$ cat config.mk
export PLATFORM = asap7
export DESIGN_NAME = load_store_unit_flat
export DESIGN_NICKNAME = d
export VERILOG_FILES = /design/src/rtl/load_store_unit_if.sv /design/src/rtl/load_store_unit.sv /design/src/flat_wrapper.sv
export SDC_FILE = /design/constraint.sdc
export NUM_CORES = 1
export LEC_CHECK = 0
export BUFFER_PORTS_ARGS = -buffer_cell BUFx2_ASAP7_75t_R
export CAP_MARGIN = 20
export CORE_UTILIZATION = 45
export CORNER = TC
export DETAILED_ROUTE_END_ITERATION = 8
export PLACE_DENSITY = 0.71
export SYNTH_ARGS = -nofsm -noshare
export SYNTH_HDL_FRONTEND = slang
export SYNTH_SLANG_ARGS = --single-unit
export TNS_END_PERCENT = 5
$ cat constraint.sdc
# times in ps, capacitances in fF
create_clock -name clk -period 380 [get_ports clk]
set_clock_uncertainty 5 [all_clocks]
set_input_delay 76 -clock clk [delete_from_list [all_inputs] [get_ports clk]]
set_output_delay 76 -clock clk [all_outputs]
set_load 1 [all_outputs]
$ cat src/rtl/load_store_unit_if.sv
// Pipeline request/response and data-memory port of the load/store unit.
// slave: the unit itself; master: the pipeline and memory it talks to.
interface load_store_unit_if;
  logic        req_valid;
  logic        req_ready;
  logic        req_is_store;
  logic [1:0]  req_size;
  logic        req_unsigned;
  logic [31:0] req_address;
  logic [31:0] req_store_data;
  logic        resp_valid;
  logic [31:0] resp_load_data;
  logic        resp_error;
  logic        mem_write;
  logic [31:0] mem_address;
  logic [31:0] mem_write_data;
  logic [31:0] mem_read_data;

  modport slave (
    input  req_valid, req_is_store, req_size, req_unsigned, req_address, req_store_data,
    input  mem_read_data,
    output req_ready, resp_valid, resp_load_data, resp_error,
    output mem_write, mem_address, mem_write_data
  );

  modport master (
    output req_valid, req_is_store, req_size, req_unsigned, req_address, req_store_data,
    output mem_read_data,
    input  req_ready, resp_valid, resp_load_data, resp_error,
    input  mem_write, mem_address, mem_write_data
  );
endinterface

$ cat src/rtl/load_store_unit.sv
// Memory-stage load/store unit: word accesses on a combinational-read memory,
// sub-word load extraction, read-modify-write for byte/half stores.
module load_store_unit (
  input  logic               clk,
  input  logic               reset,
  load_store_unit_if.slave   io_bus
);
  typedef enum logic [1:0] {StIdle, StRead, StWrite, StResp} state_e;

  state_e      r_state, w_state_next;
  logic        r_is_store, r_unsigned, r_error;
  logic [1:0]  r_size;
  logic [31:0] r_address, r_store_data, r_word;
  logic        w_illegal, w_accept;
  logic [7:0]  w_byte;
  logic [15:0] w_half;
  logic [31:0] w_load, w_merged;

  always_comb begin
    w_illegal = (io_bus.req_size == 2'b11) ||
                (io_bus.req_size == 2'b01 && io_bus.req_address[0]) ||
                (io_bus.req_size == 2'b10 && io_bus.req_address[1:0] != 2'b00);
    w_accept  = (r_state == StIdle) && io_bus.req_valid;
  end

  always_ff @(posedge clk) begin
    if (reset) r_state <= StIdle;
    else       r_state <= w_state_next;
  end

  always_comb begin
    w_state_next = r_state;
    unique case (r_state)
      StIdle: begin
        if (io_bus.req_valid) begin
          if (w_illegal)                                          w_state_next = StResp;
          else if (io_bus.req_is_store && io_bus.req_size == 2'b10) w_state_next = StWrite;
          else                                                    w_state_next = StRead;
        end
      end
      StRead:  w_state_next = r_is_store ? StWrite : StResp;
      StWrite: w_state_next = StResp;
      StResp:  w_state_next = StIdle;
      default: w_state_next = StIdle;
    endcase
  end

  always_ff @(posedge clk) begin
    if (reset) begin
      r_is_store   <= 1'b0;
      r_unsigned   <= 1'b0;
      r_error      <= 1'b0;
      r_size       <= 2'b00;
      r_address    <= 32'h0;
      r_store_data <= 32'h0;
      r_word       <= 32'h0;
    end else begin
      if (w_accept) begin
        r_is_store   <= io_bus.req_is_store;
        r_unsigned   <= io_bus.req_unsigned;
        r_error      <= w_illegal;
        r_size       <= io_bus.req_size;
        r_address    <= io_bus.req_address;
        r_store_data <= io_bus.req_store_data;
      end
      if (r_state == StRead) r_word <= io_bus.mem_read_data;
    end
  end

  // Little-endian lanes: byte k at bits [8k+7:8k], half h at bits [16h+15:16h].
  always_comb begin
    w_byte   = r_word[{r_address[1:0], 3'b000} +: 8];
    w_half   = r_word[{r_address[1], 4'b0000} +: 16];
    w_merged = r_word;
    if (r_size == 2'b00) w_merged[{r_address[1:0], 3'b000} +: 8]  = r_store_data[7:0];
    else                 w_merged[{r_address[1], 4'b0000} +: 16] = r_store_data[15:0];
    case (r_size)
      2'b00:   w_load = {{24{~r_unsigned & w_byte[7]}}, w_byte};
      2'b01:   w_load = {{16{~r_unsigned & w_half[15]}}, w_half};
      default: w_load = r_word;
    endcase
  end

  always_comb begin
    io_bus.req_ready      = 1'b0;
    io_bus.resp_valid     = 1'b0;
    io_bus.resp_error     = 1'b0;
    io_bus.resp_load_data = 32'h0;
    io_bus.mem_write      = 1'b0;
    io_bus.mem_address    = 32'h0;
    io_bus.mem_write_data = 32'h0;
    unique case (r_state)
      StIdle: io_bus.req_ready = 1'b1;
      StRead: io_bus.mem_address = {r_address[31:2], 2'b00};
      StWrite: begin
        io_bus.mem_address    = {r_address[31:2], 2'b00};
        io_bus.mem_write      = ~reset;
        io_bus.mem_write_data = (r_size == 2'b10) ? r_store_data : w_merged;
      end
      StResp: begin
        io_bus.resp_valid     = 1'b1;
        io_bus.resp_error     = r_error;
        io_bus.resp_load_data = (!r_is_store && !r_error) ? w_load : 32'h0;
      end
      default: ;
    endcase
  end
endmodule

$ cat src/flat_wrapper.sv
// flat-port wrapper written by rule: the top's interface ports become plain ports
module load_store_unit_flat 
  (clk, reset, io_bus_req_valid, io_bus_req_is_store, io_bus_req_size, io_bus_req_unsigned, io_bus_req_address, io_bus_req_store_data, io_bus_mem_read_data, io_bus_req_ready, io_bus_resp_valid, io_bus_resp_load_data, io_bus_resp_error, io_bus_mem_write, io_bus_mem_address, io_bus_mem_write_data);
  load_store_unit_if io_bus_i ();
  input  logic clk;
  input  logic reset;
  input wire logic [$bits(io_bus_i.req_valid)-1:0] io_bus_req_valid;
  input wire logic [$bits(io_bus_i.req_is_store)-1:0] io_bus_req_is_store;
  input wire logic [$bits(io_bus_i.req_size)-1:0] io_bus_req_size;
  input wire logic [$bits(io_bus_i.req_unsigned)-1:0] io_bus_req_unsigned;
  input wire logic [$bits(io_bus_i.req_address)-1:0] io_bus_req_address;
  input wire logic [$bits(io_bus_i.req_store_data)-1:0] io_bus_req_store_data;
  input wire logic [$bits(io_bus_i.mem_read_data)-1:0] io_bus_mem_read_data;
  output wire logic [$bits(io_bus_i.req_ready)-1:0] io_bus_req_ready;
  output wire logic [$bits(io_bus_i.resp_valid)-1:0] io_bus_resp_valid;
  output wire logic [$bits(io_bus_i.resp_load_data)-1:0] io_bus_resp_load_data;
  output wire logic [$bits(io_bus_i.resp_error)-1:0] io_bus_resp_error;
  output wire logic [$bits(io_bus_i.mem_write)-1:0] io_bus_mem_write;
  output wire logic [$bits(io_bus_i.mem_address)-1:0] io_bus_mem_address;
  output wire logic [$bits(io_bus_i.mem_write_data)-1:0] io_bus_mem_write_data;
  assign io_bus_i.req_valid = io_bus_req_valid;
  assign io_bus_i.req_is_store = io_bus_req_is_store;
  assign io_bus_i.req_size = io_bus_req_size;
  assign io_bus_i.req_unsigned = io_bus_req_unsigned;
  assign io_bus_i.req_address = io_bus_req_address;
  assign io_bus_i.req_store_data = io_bus_req_store_data;
  assign io_bus_i.mem_read_data = io_bus_mem_read_data;
  assign io_bus_req_ready = io_bus_i.req_ready;
  assign io_bus_resp_valid = io_bus_i.resp_valid;
  assign io_bus_resp_load_data = io_bus_i.resp_load_data;
  assign io_bus_resp_error = io_bus_i.resp_error;
  assign io_bus_mem_write = io_bus_i.mem_write;
  assign io_bus_mem_address = io_bus_i.mem_address;
  assign io_bus_mem_write_data = io_bus_i.mem_write_data;
  load_store_unit u_core (.clk(clk), .reset(reset), .io_bus(io_bus_i));
endmodule
# After elaboration in Yosys (flattened, before gate mapping)
# Cells that the tools add are included.
# totals
ff_bits	103
inputBits	103
out_inout_bits	100
word_cells	60
# classes
addsub	2
n_eq_ne	9
n_shift	6
n_mux	18
n_bitwise	4
n_reduce_logical	13
# ops
operator	n
$mux W32	6
$bwmux W32	2
$pmux W32 S2	1
$shift A16 B7 Y32 const A	1
$shift A8 B7 Y32 const A	1
$shiftx A16 B7 Y32	1
$shiftx A32 B6 Y16	1
$shiftx A32 B6 Y8	1
$shiftx A8 B7 Y32	1
$neg A5 Y7	2
$eq A2 B2 Y1 const B	5
$pmux W2 S4	1
$eq A2 B1 Y1 const B	3
$mux W2	3
$logic_and A1 B1 Y1	5
$mux W1	5
$logic_not A2 Y1	2
$and A1 B1 Y1	2
$logic_not A1 Y1	2
$logic_or A1 B1 Y1	2
$ne A2 B2 Y1 const B	1
$not A1 Y1	2
$reduce_bool A2 Y1	1
$reduce_or A2 Y1	1

# Logic depth before layout (Yosys ltp)
# Gate-level depths: netlist (run 1).
# depth
depth_word	7
mapped_depth	8
ltp_nobuf	4

# Worst setup path before layout (run 1)
# Ideal clock, no wire load.
# synth_timing
path_type	register -> output
from	register u_core.r_address[1]
to	output port io_bus_resp_load_data[21]
t_arrival_ps	234.0
t_required_ps	299.0
slack_ps	65.0
stages_incl_launch_ff	8
n_path_buf	3
cell_sequence	DFFHQNx1 -> NAND2x1 -> OA21x2 -> BUFx3 -> AO32x1 -> BUFx2 -> BUFx3 -> OA21x2
# synth_between
elab_chain_cells	5
word_cells_on_any_way	7
classes_between	2 x shift; 3 x mux; 2 x bitwise
# synth_lines
item	line_no	rtl
start, declared	load_store_unit.sv:13	logic [31:0] r_address, r_store_data, r_word;
start signal, assigned	load_store_unit.sv:63	r_address <= io_bus.req_address;
$shiftx A32 B6 Y16 / $shiftx A32 B6 Y8 (equally long branches)	load_store_unit.sv:73, load_store_unit.sv:72	
$and A1 B1 Y1 (on tied branches)	load_store_unit.sv:79, load_store_unit.sv:78	
$pmux W32 S2 *	load_store_unit.sv:77	case (r_size)
$mux W32 *	load_store_unit.sv:103	io_bus.resp_load_data = (!r_is_store && !r_error) ? w_load : 32'h0;
$mux W32 *	load_store_unit.sv:92	unique case (r_state)
end, declared	flat_wrapper.sv:16	output wire logic [$bits(io_bus_i.resp_load_data)-1:0] io_bus_resp_load_data;
# Mark *: on every way between the ends. The rest lies on a longest branch, timed or not.

# Worst setup path after layout (run 1)
# layout_timing
from	register u_core.r_address[1]
to	output port io_bus_resp_load_data[15]
# layout_between
elab_chain_cells	5
word_cells_on_any_way	6
classes_between	2 x shift; 3 x mux; 1 x bitwise
# layout_lines
item	line_no	rtl
$shiftx A32 B6 Y8	load_store_unit.sv:72	w_byte = r_word[{r_address[1:0], 3'b000} +: 8];
$and A1 B1 Y1	load_store_unit.sv:78	2'b00: w_load = {{24{~r_unsigned & w_byte[7]}}, w_byte};
$pmux W32 S2 *	load_store_unit.sv:77	
$mux W32 *	load_store_unit.sv:103	
$mux W32 *	load_store_unit.sv:92	
# Marked as above.

==> qor.csv, run 1 <==
stage,metric,value,unit
logic_synthesis,synthDistinctLibCells,32,
setup_path,crit_start,u_core.r_address[1],
setup_path,path_class,reg -> out,
route,drc,0,
sta,hold_violations,0,
placed_design,dp_hpwl,1900,um
clock_tree,cts_root_buf,BUFx4,
hold_path,hp-class,in -> reg,
floorplanning,die-width,16.7,um
sta,timing.max_slew.rel_slack,40.7,%
floorplanning,core_area,214,sq um
clock_tree,cts_inserted_buffers,9,
final_layout,area_growth,20.5,%
final_layout,fin_cells,1075,
setup_path,start_kind,flop,
setup_path,worstPathMaxFanout,30,
setup_path,r2r-start,u_core.r_state[0],
run_status,violations,setup timing,
logic_synthesis,yosysMostFrequentCell,OA211x2,
logic_synthesis,synth_cells,798,
logic_synthesis,yosysWarnings,1,
logic_synthesis,synth_top_area_cell,DFFHQNx1,
final_layout,multi_input_area,59.9,sq um
clock_tree,cts_sinks,103,
sta,rsz0062_at_grt,true,
floorplanning,ioPinCount,203,
clock_tree,cts_tree,done,
sta,max_freq,2.45,GHz
floorplanning,die_h,16.7,um
route,wl_per_cell,2.50,um
logic_synthesis,synth_ff_type,DFFHQNx1,
clock_tree,clock_latency,71,ps
logic_synthesis,synth_commonest_cells,"OA211x2 (106), AO21x1 (103), DFFHQNx1 (103), NAND2x1 (92), BUFx2 (73)",
sta,whs,24.5,ps
sta,worstMarginPinSlew,190,ps
clock_tree,clk_pin_slew,37,ps
logic_synthesis,synthArstFlopShare,0,%
logic_synthesis,ys_ff_latch,103,
grt,grt_usage,11.1,%
clock_tree,cts_hold_buf,0,
run_status,outcome,"complete, but fails checks",
grt,grt_overflow,0,
final_layout,ff_latch_area,30.1,sq um
setup_path,required,299,ps
pwr,power_density,9120,nW/um^2
final_layout,antenna_cells,0,
logic_synthesis,syn-cell-area,97.4,sq um
placed_design,io_buffer_count,200,
route,final_antenna_net_count,0,
setup_path,arrival,328,ps
sta,setup-tns-final,-1281,ps
sta,fin_crit,409,ps
sta,finalCritPeriodShare,108,%
route,drt-total-wl,2680,um
floorplanning,die-area,279,sq um
run,maxCapViolCount,0,
setup_path,critPathCaptureType,output port,
pwr,fin_total_pwr,1.07,mW
placed_design,place.gp.congestion,0.593,
hold_path,hp-start,reset,
grt,grt_pass1_wl,3970,um
floorplanning,rows,54,
route,vias_per_cell,7.80,
route,drt_iter0_drc,183,
sta,finalMaxSlewViolations,0,
final_layout,layout-drive-gt1-share,52.8,%
pwr,p_leak,111,nW
route,num_vias,8385,
final_layout,n_fill_cell,1192,
sta,setup-violations-final,63,
clock_tree,cts.htree.levels,3,
pwr,peakVddDrop,3.41,mV
final_layout,final_nets,1065,
route,dr.pass1.iters,4,
logic_synthesis,synth_area_leaders,"DFFHQNx1 (31%), OA211x2 (13%), AO21x1 (9.2%), NAND2x1 (8.3%), OA21x2 (6.5%)",
grt,grt_pass1_vias,7444,
logic_synthesis,ys_seq_area_share,30.8,%
placed_design,dp.cells,1043,
logic_synthesis,syn_avg_cell_area,0.122,sq um
grt,grt_max_degree,105,
clock_tree,ctsLongestPathBuffers,2,
logic_synthesis,yosys.area.top_type_share,30.8,%
floorplanning,initial_core_util,45.5,%
sta,setup_ws,-28.9,ps
logic make-up (layout without fill, tap and decap cells):
group                  count (synthesis)  in the layout  synth area share, %
other                                  1              2               0.0449
AO/OA/AOI/OAI                        347            349                 39.1
flip-flops                           103            103                 30.8
buffers and inverters                112            278                 8.56
AND/OR/NAND/NOR                      235            235                 21.5
final timing paths:
check	depth (start not counted)	slack, ps	end
worst max-delay path	6	-29	io_bus_resp_load_data[15]
worst min-delay path	3	25	u_core.r_error
worst max register to register	5	51	u_core.r_store_data[18]
worst min register to register	2	77	u_core.r_store_data[18]
worst max-delay path: stages (launching register included):
cell and delay [ps]:
DFFHQNx2 81, BUFx16f 35, NAND2x2 14, OA21x2 32, AO32x2 43, OA21x2 30
BUFx2 19
layout by cell type, fill, tap and decap left out, drive strengths merged:
cell	n
OA211	106
OA22	14
OA21	62
CKINVDC	3
NAND3	1
OR2	6
OR4	5
OR3	27
OA33	7
AOI21	28
DFFHQN	103
AND3	17
OAI21	7
BUF	250
AO21	103
AO32	4
OA222	6
AOI221	2
INV	25
NOR2	54
TIELO	2
AO22	4
NAND2	94
AND4	1
AND2	30
AOI211	6
repair_timing:
action                                  CTS  global route
gates cloned                              3             2
endpoints found under the setup margin   94            94
setup buffers                             3             8
pin swaps                                16             7
resized for setup                        34            29
state kept, by name, summed over array words and instances, names as in the netlist:
register	cells
u_core.r_store_data	32
u_core.r_error	1
u_core.r_state	2
u_core.r_size	2
u_core.r_unsigned	1
u_core.r_address	32
u_core.r_word	32
u_core.r_is_store	1
stage by stage:
| step | instance area [sq um] | setup WS (ps) | util, % |
|---|---|---|---|
| 6_report | 117 | -28.9 | 54.8 |
| 5_1_grt | 117 | -37.9 | 54.8 |
| 4_1_cts | 115 | -29.8 | 53.8 |
| 3_5_place_dp | 111 | 17.6 | 51.7 |
| 3_3_place_gp | 111 | 22.9 | 51.7 |
| 2_1_floorplan | 97.5 | 65.0 | - |
metal layers:
metal | global-route usage (%) | vias up | routed length (um)
M6 | 0 | 0 | 0
M7 | 0 | - | 0
M1 | - | 3199 | -
M5 | 3.14 | 0 | 103
M2 | 25.1 | 4433 | 987
M3 | 20.9 | 640 | 1260
M4 | 4.98 | 113 | 336
where the power goes:
| part | switching, mW | total, mW | internal, mW |
|---|---|---|---|
| sequential | 0.0534 | 0.432 | 0.379 |
| combinational | 0.200 | 0.413 | 0.212 |
| clock | 0.133 | 0.226 | 0.0930 |
area by class of cell:
cell class / instances / share of cell area, %
well taps: 108 / 2.68
repair buffers: 239 / 17.2
tie cells: 2 / 0.0745
multi-input cells: 584 / 51.0
clock inverters: 5 / 1.13
clock buffers: 11 / 1.33
inverters: 23 / 1.01
flip-flops and latches: 103 / 25.6
(Power assumes the default switching activity.)
==> run 2: changes to the inputs <==
- CORE_MARGIN: not set -> 2
- CTS_CLUSTER_SIZE: not set -> 12
- RECOVER_POWER: not set -> 100
==> run 2 against run 1 <==
Compared with the run above: the flow still finishes with violations (setup timing); global-route usage fell by 1.6 points; die area rose by 25%; first-iteration DRC count rose by 27%; largest cell class unchanged; sequential share of layout area fell by 0.24 points; fmax barely moved; critical path depth rose by 2; final area rose by 0.93%; non-clock buffer count rose by 9; power fell by 1.7%; setup slack got worse by 0.32 ps.
==> qor.csv, run 2 (synthesis results as in run 1) <==
stage,metric,value,unit,change
run_status,outcome,"complete, but fails checks",,unchanged
run_status,violations,setup timing,,unchanged
final_layout,final_cell_mix,"BUFx2 (158), OA211x2 (106), AO21x1 (102)",,"was BUFx2 (183), OA211x2 (106), AO21x1 (101)"
clock_tree,ctsLongestPathBuffers,2,,unchanged
clock_tree,clk_pin_slew,43,ps,was 37 ps
sta,hold_violations,0,,unchanged
route,num_vias,8340,,was 8385
clock_tree,cts_inserted_buffers,9,,unchanged
route,wl_per_cell,2.72,um,was 2.50 um
sta,fin_crit,409,ps,about the same
route,drt-total-wl,2940,um,was 2680 um
sta,setup-violations-final,64,,was 63
route,final_antenna_net_count,0,,unchanged
placed_design,place.gp.congestion,0.580,,was 0.593
clock_tree,cts_hold_buf,0,,unchanged
setup_path,critPathCaptureType,output port,,unchanged
grt,grt_pass1_vias,7301,,was 7444
floorplanning,die_h,18.7,um,was 16.7 um
setup_path,path_class,reg -> out,,unchanged
final_layout,reg_top3,"u_core.r_address: 32 flops, u_core.r_store_data: 32 flops, u_core.r_word: 32 flops",,unchanged
pwr,fin_total_pwr,1.05,mW,was 1.07 mW
setup_path,r2r_setup_slack,67,ps,was 51 ps
sta,finalMaxSlewViolations,0,,unchanged
floorplanning,die-area,350,sq um,was 279 sq um
final_layout,final_util,56.6,%,was 54.8%
clock_tree,cts_tree,done,,unchanged
setup_path,worstPathMaxFanout,8,,was 30
pwr,peakVddDrop,2.90,mV,was 3.41 mV
clock_tree,cts_sinks,103,,unchanged
pwr,power_density,8880,nW/um^2,was 9120 nW/um^2
route,drc,0,,unchanged
final_layout,final_common_cell,BUFx2,,unchanged
clock_tree,cts_root_buf,BUFx4,,unchanged
floorplanning,die-width,18.7,um,was 16.7 um
final_layout,final_nets,1073,,was 1065
run,maxCapViolCount,0,,unchanged
route,drt_iter0_drc,232,,was 183
hold_path,hp-class,in -> reg,,unchanged
setup_path,start_kind,flop,,unchanged
floorplanning,rows,53,,was 54
route,vias_per_cell,7.72,,was 7.80
floorplanning,core_area,209,sq um,was 214 sq um
grt,grt_max_degree,84,,was 105
final_layout,antenna_cells,0,,unchanged
sta,max_freq,2.44,GHz,was 2.45 GHz
placed_design,dp_hpwl,2110,um,was 1900 um
setup_path,required,299,ps,about the same
clock_tree,clock_latency,70,ps,was 71 ps
sta,rsz0062_at_grt,true,,unchanged
grt,grt_overflow,0,,unchanged
setup_path,arrival,328,ps,about the same
clock_tree,cts.htree.levels,3,,unchanged
sta,finalCritPeriodShare,108,%,about the same
sta,worstMarginPinSlew,173,ps,was 190 ps
route,dr.pass1.iters,4,,unchanged
placed_design,io_buffer_count,200,,unchanged
sta,setup_ws,-29.2,ps,was -28.9 ps
floorplanning,ioPinCount,203,,unchanged
final_layout,area_growth,21.7,%,was 20.5%
pwr,p_leak,114,nW,was 111 nW
grt,grt_usage,9.46,%,was 11.1%
sta,timing.max_slew.rel_slack,45.8,%,was 40.7%
final_layout,layout-drive-gt1-share,52.9,%,was 52.8%
grt,grt_pass1_wl,4160,um,was 3970 um
floorplanning,initial_core_util,46.5,%,was 45.5%
==> run 2: cell count changes in the layout (fill, tap and decap cells not counted), sizes merged <==
cell / before / now
BUF: 250 / 257
AO32: 4 / 3
CKINVDC: 3 / 5
==> run 2: path summary, 6_finish.rpt <==
| kind | from | end | cells past startpoint |
|---|---|---|---|
| max reg2reg | u_core.r_state[1] | u_core.r_store_data[4] | 6 |
| max | u_core.r_address[1] | io_bus_resp_load_data[5] | 8 |
| min | io_bus_req_address[26] | u_core.r_address[26] | 2 |
| min reg2reg | u_core.r_store_data[19] | u_core.r_store_data[19] | 2 |
==> run 2: metrics by stage <==
step                area, sq um  std cells  hold slack, ps  setup TNS [ps]  setup slack (ps)
floorplan                  97.5        799            70.8               0              65.0
global placement            111       1042            75.0               0              12.4
detailed placement          111       1042            75.4               0              5.97
CTS                         116       1066            21.0           -1646             -34.9
global route                119       1081            14.8           -2047             -37.7
finish                      119       1081            21.0           -1155             -29.2
==> run 2: routing by layer <==
layer	up-vias	track usage, %	wire length (um)
M5	0	2.83	137
M1	3211	-	-
M7	-	0	0
M3	622	17.4	1310
M4	108	6.37	442
M2	4399	20.0	1050
M6	0	0	0
==> run 2: critical path, stage by stage (launching register included) <==
cell,delay [ps]
DFFHQNx2,66
BUFx6f,27
BUFx12f,22
BUFx6f,17
AND2x4,18
AO21x1,26
OA33x2,40
AOI21x1,15
BUFx3,23
==> run 2: cell type report <==
class                   instances  area, sq um
fillers                      1144         90.9
clock buffers                   9        0.919
tie cells                       2       0.0875
repair buffers                248         21.4
inverters                      23         1.11
flip-flops and latches        103         30.1
multi-input cells             583         59.9
clock inverters                 7         1.97
well taps                     106         3.09
==> run 2: repair_timing <==
| action | CTS | global route |
|---|---|---|
| resized for setup | 44 | 39 |
| setup buffers | 8 | 12 |
| cloned | 0 | 3 |
| pin swaps | 2 | 13 |
| endpoints found under the hold margin | 0 | 0 |
| endpoints found under the setup margin | 87 | 87 |
==> run 2: power breakdown <==
group	switching [mW]	internal, mW
clock	0.139	0.0603
combinational	0.202	0.218
sequential	0.0534	0.378
total	0.395	0.657
==> run 3: changes to the inputs <==
--- a/config.mk
+++ b/config.mk
@@ -11,4 +11,6 @@
 export CORE_UTILIZATION = 45
 export CORNER = TC
+export CTS_BUF_LIST = BUFx16f_ASAP7_75t_R
+export CTS_CLUSTER_DIAMETER = 40
 export CTS_CLUSTER_SIZE = 12
 export DETAILED_ROUTE_END_ITERATION = 8
==> constraint.sdc (replaced) <==
# times in ps, capacitances in fF
create_clock -name clk -period 380 [get_ports clk]
set_clock_uncertainty 5 [all_clocks]
set_input_delay 38 -clock clk [delete_from_list [all_inputs] [get_ports clk]]
set_output_delay 38 -clock clk [all_outputs]
set_load 1 [all_outputs]
==> run 3 against run 2 <==
Compared with the run above: via count down 1.0%; the flow now finishes without violations; wire length down 2.7%; sequential share of layout area up 0.67 points; setup slack better by 35 ps; critical path depth down 2; final cell count down 2.5%; register-to-register slack worse by 60 ps; sequential cell count unchanged; combinational power down 11%; critical endpoint is now io_bus_mem_write_data[7]; final area down 2.7%; power up 12%; critical path type unchanged.
==> qor.csv, run 3 (synthesis results as in run 1) <==
stage,metric,value,unit,change
run_status,outcome,finished clean,,"was complete, but fails checks"
clock_tree,cts_root_buf,BUFx16f,,was BUFx4
floorplanning,die-area,350,sq um,unchanged
setup_path,required,337,ps,was 299 ps
final_layout,area_growth,18.4,%,was 21.7%
setup_path,start_kind,flop,,unchanged
sta,hold_violations,0,,unchanged
sta,finalMaxSlewViolations,0,,unchanged
setup_path,r2r_setup_slack,7,ps,was 67 ps
grt,grt_pass1_wl,4200,um,was 4160 um
run,maxCapViolCount,0,,unchanged
grt,grt_overflow,0,,unchanged
clock_tree,clock_latency,51,ps,was 70 ps
clock_tree,cts_tree,done,,unchanged
setup_path,r2r-start,u_core.r_state[0],,was u_core.r_state[1]
route,route.m4.wl,415,um,was 442 um
clock_tree,cts_hold_buf,0,,unchanged
clock_tree,cts_sinks,103,,unchanged
floorplanning,core_area,209,sq um,unchanged
placed_design,pre_cts_slack,38.0,ps,was 5.97 ps
final_layout,final_nets,1046,,was 1073
setup_path,arrival,331,ps,was 328 ps
sta,timing.max_slew.rel_slack,13.5,%,was 45.8%
setup_path,path_class,reg -> out,,unchanged
clock_tree,cts_inserted_buffers,9,,unchanged
setup_path,r2r_cells,4,,was 6
route,drc,0,,unchanged
route,wl_per_cell,2.71,um,was 2.72 um
pwr,p_leak,107,nW,was 114 nW
route,m3_length,1250,um,was 1310 um
final_layout,antenna_cells,0,,unchanged
floorplanning,ioPinCount,203,,unchanged
final_layout,final_cell_mix,"BUFx2 (202), OA211x2 (106), AO21x1 (102)",,"was BUFx2 (158), OA211x2 (106), AO21x1 (102)"
hold_path,holdPathEnd,u_core.r_store_data[2],,was u_core.r_address[26]
clock_tree,ctsLongestPathBuffers,2,,unchanged
floorplanning,initial_core_util,46.5,%,unchanged
sta,max_freq,2.67,GHz,was 2.44 GHz
pwr,power_density,10200,nW/um^2,was 8880 nW/um^2
setup_path,critPathCaptureType,output port,,unchanged
sta,worstMarginPinSlew,277,ps,was 173 ps
floorplanning,die_h,18.7,um,unchanged
sta,setup-tns-final,0,ps,was -1155 ps
setup_path,cp_slowest_cell,DFFHQNx2,,unchanged
final_layout,reg_top3,"u_core.r_address: 32 flops, u_core.r_store_data: 32 flops, u_core.r_word: 32 flops",,unchanged
route,drt_iter0_drc,268,,was 232
floorplanning,rows,53,,unchanged
sta,setup_ws,5.86,ps,was -29.2 ps
route,drt-total-wl,2860,um,was 2940 um
grt,grt_usage,9.52,%,was 9.46%
sta,setup-violations-final,0,,was 64
final_layout,final_common_cell,BUFx2,,unchanged
clock_tree,clk_pin_slew,18,ps,was 43 ps
route,dr.pass1.iters,4,,unchanged
route,wl_m2,1050,um,about the same
grt,grt_max_degree,75,,was 84
route,final_antenna_net_count,0,,unchanged
clock_tree,cts.htree.levels,3,,unchanged
grt,grt_pass1_vias,7360,,was 7301
setup_path,crit_path_max_incr_delay,93,ps,was 66 ps
placed_design,io_buffer_count,200,,unchanged
sta,finalCritPeriodShare,98.5,%,was 108%
setup_path,worstPathMaxFanout,45,,was 8
pwr,peakVddDrop,3.64,mV,was 2.90 mV
setup_path,crit_start,u_core.r_address[1],,unchanged
hold_path,min_path_cells,2,,unchanged
route,num_vias,8256,,was 8340
clock_tree,cts_resized,3,,was 44
placed_design,dp_hpwl,2130,um,was 2110 um
setup_path,rr_endpoint,u_core.r_address[27],,was u_core.r_store_data[4]
floorplanning,die-width,18.7,um,unchanged
clock_tree,post-cts-setup-buffers,0,,was 8
sta,rsz0062_at_grt,false,,was true
hold_path,hp-class,in -> reg,,unchanged
hold_path,hp-start,io_bus_req_store_data[2],,was io_bus_req_address[26]
sta,fin_crit,374,ps,was 409 ps
setup_path,worstPathCellList,BUFx12f > OR2x2 > OA211x2 > OR4x1 > AOI21x1 > BUFx2,,was BUFx6f > BUFx12f > BUFx6f > AND2x4 > AO21x1 > OA33x2 > AOI21x1 > BUFx3
final_layout,layout-drive-gt1-share,50.9,%,was 52.9%
route,vias_per_cell,7.83,,was 7.72
placed_design,place.gp.congestion,0.582,,was 0.580
run 3: metal layers:
| metal | vias to the layer above | part of all wire, % | GRT usage (%) |
|---|---|---|---|
| M7 | - | 0 | 0 |
| M3 | 586 | 44 | 17.3 |
| M4 | 128 | 15 | 5.59 |
| M1 | 3153 | - | - |
| M5 | 0 | 5.0 | 3.11 |
| M2 | 4389 | 37 | 20.8 |
| M6 | 0 | 0 | 0 |
run 3: worst max path at each step:
| stage | slack (ps) | depth (start not counted) | endpoint |
|---|---|---|---|
| after floorplan | 103 | 7 | io_bus_resp_load_data[21] |
| after global placement | 43 | 5 | io_bus_mem_write_data[3] |
| after detailed placement | 38 | 5 | io_bus_mem_write_data[1] |
| after CTS | 2 | 6 | io_bus_mem_write_data[7] |
| after global routing | 0.8 | 6 | io_bus_mem_write_data[7] |
| final | 6 | 6 | io_bus_mem_write_data[7] |
run 3: per-stage QoR:
step / power (mW) / std cells / hold slack, ps / util [%] / area (sq um)
after floorplan: 0.757 / 799 / 46.3 / - / 97.5
after global placement: 0.817 / 1038 / 66.1 / 52.6 / 110
after CTS: 1.18 / 1054 / 11.4 / 55.1 / 115
after detailed placement: 0.819 / 1038 / 66.0 / 52.6 / 110
after global routing: 1.21 / 1054 / 7.13 / 55.1 / 115
final: 1.18 / 1054 / 10.2 / 55.1 / 115
run 3: layout make-up:
cell class,instances,area [sq um]
Fill cell,1165,94.0
Tap cell,106,3.09
Tie cell,2,0.0875
Inverter,23,1.14
Clock buffer,11,3.53
Sequential cell,103,30.1
Multi-Input combinational cell,582,59.1
Clock inverter,5,1.49
Timing Repair Buffer,222,16.8
run 3: worst max-delay path, delay by kind of cell, from the launching register on:
| kind | cells | cell delay (ps) |
|---|---|---|
| flip-flops | 1 | 93 |
| AND/OR/NAND/NOR | 2 | 68 |
| buffers and inverters | 2 | 63 |
| AO/OA/AOI/OAI | 2 | 52 |
run 3: report_power, final:
group          internal, mW  switching, mW  total [mW]
combinational         0.188          0.188       0.376
sequential            0.383         0.0575       0.440
clock                 0.211          0.151       0.362
total                 0.782          0.397        1.18
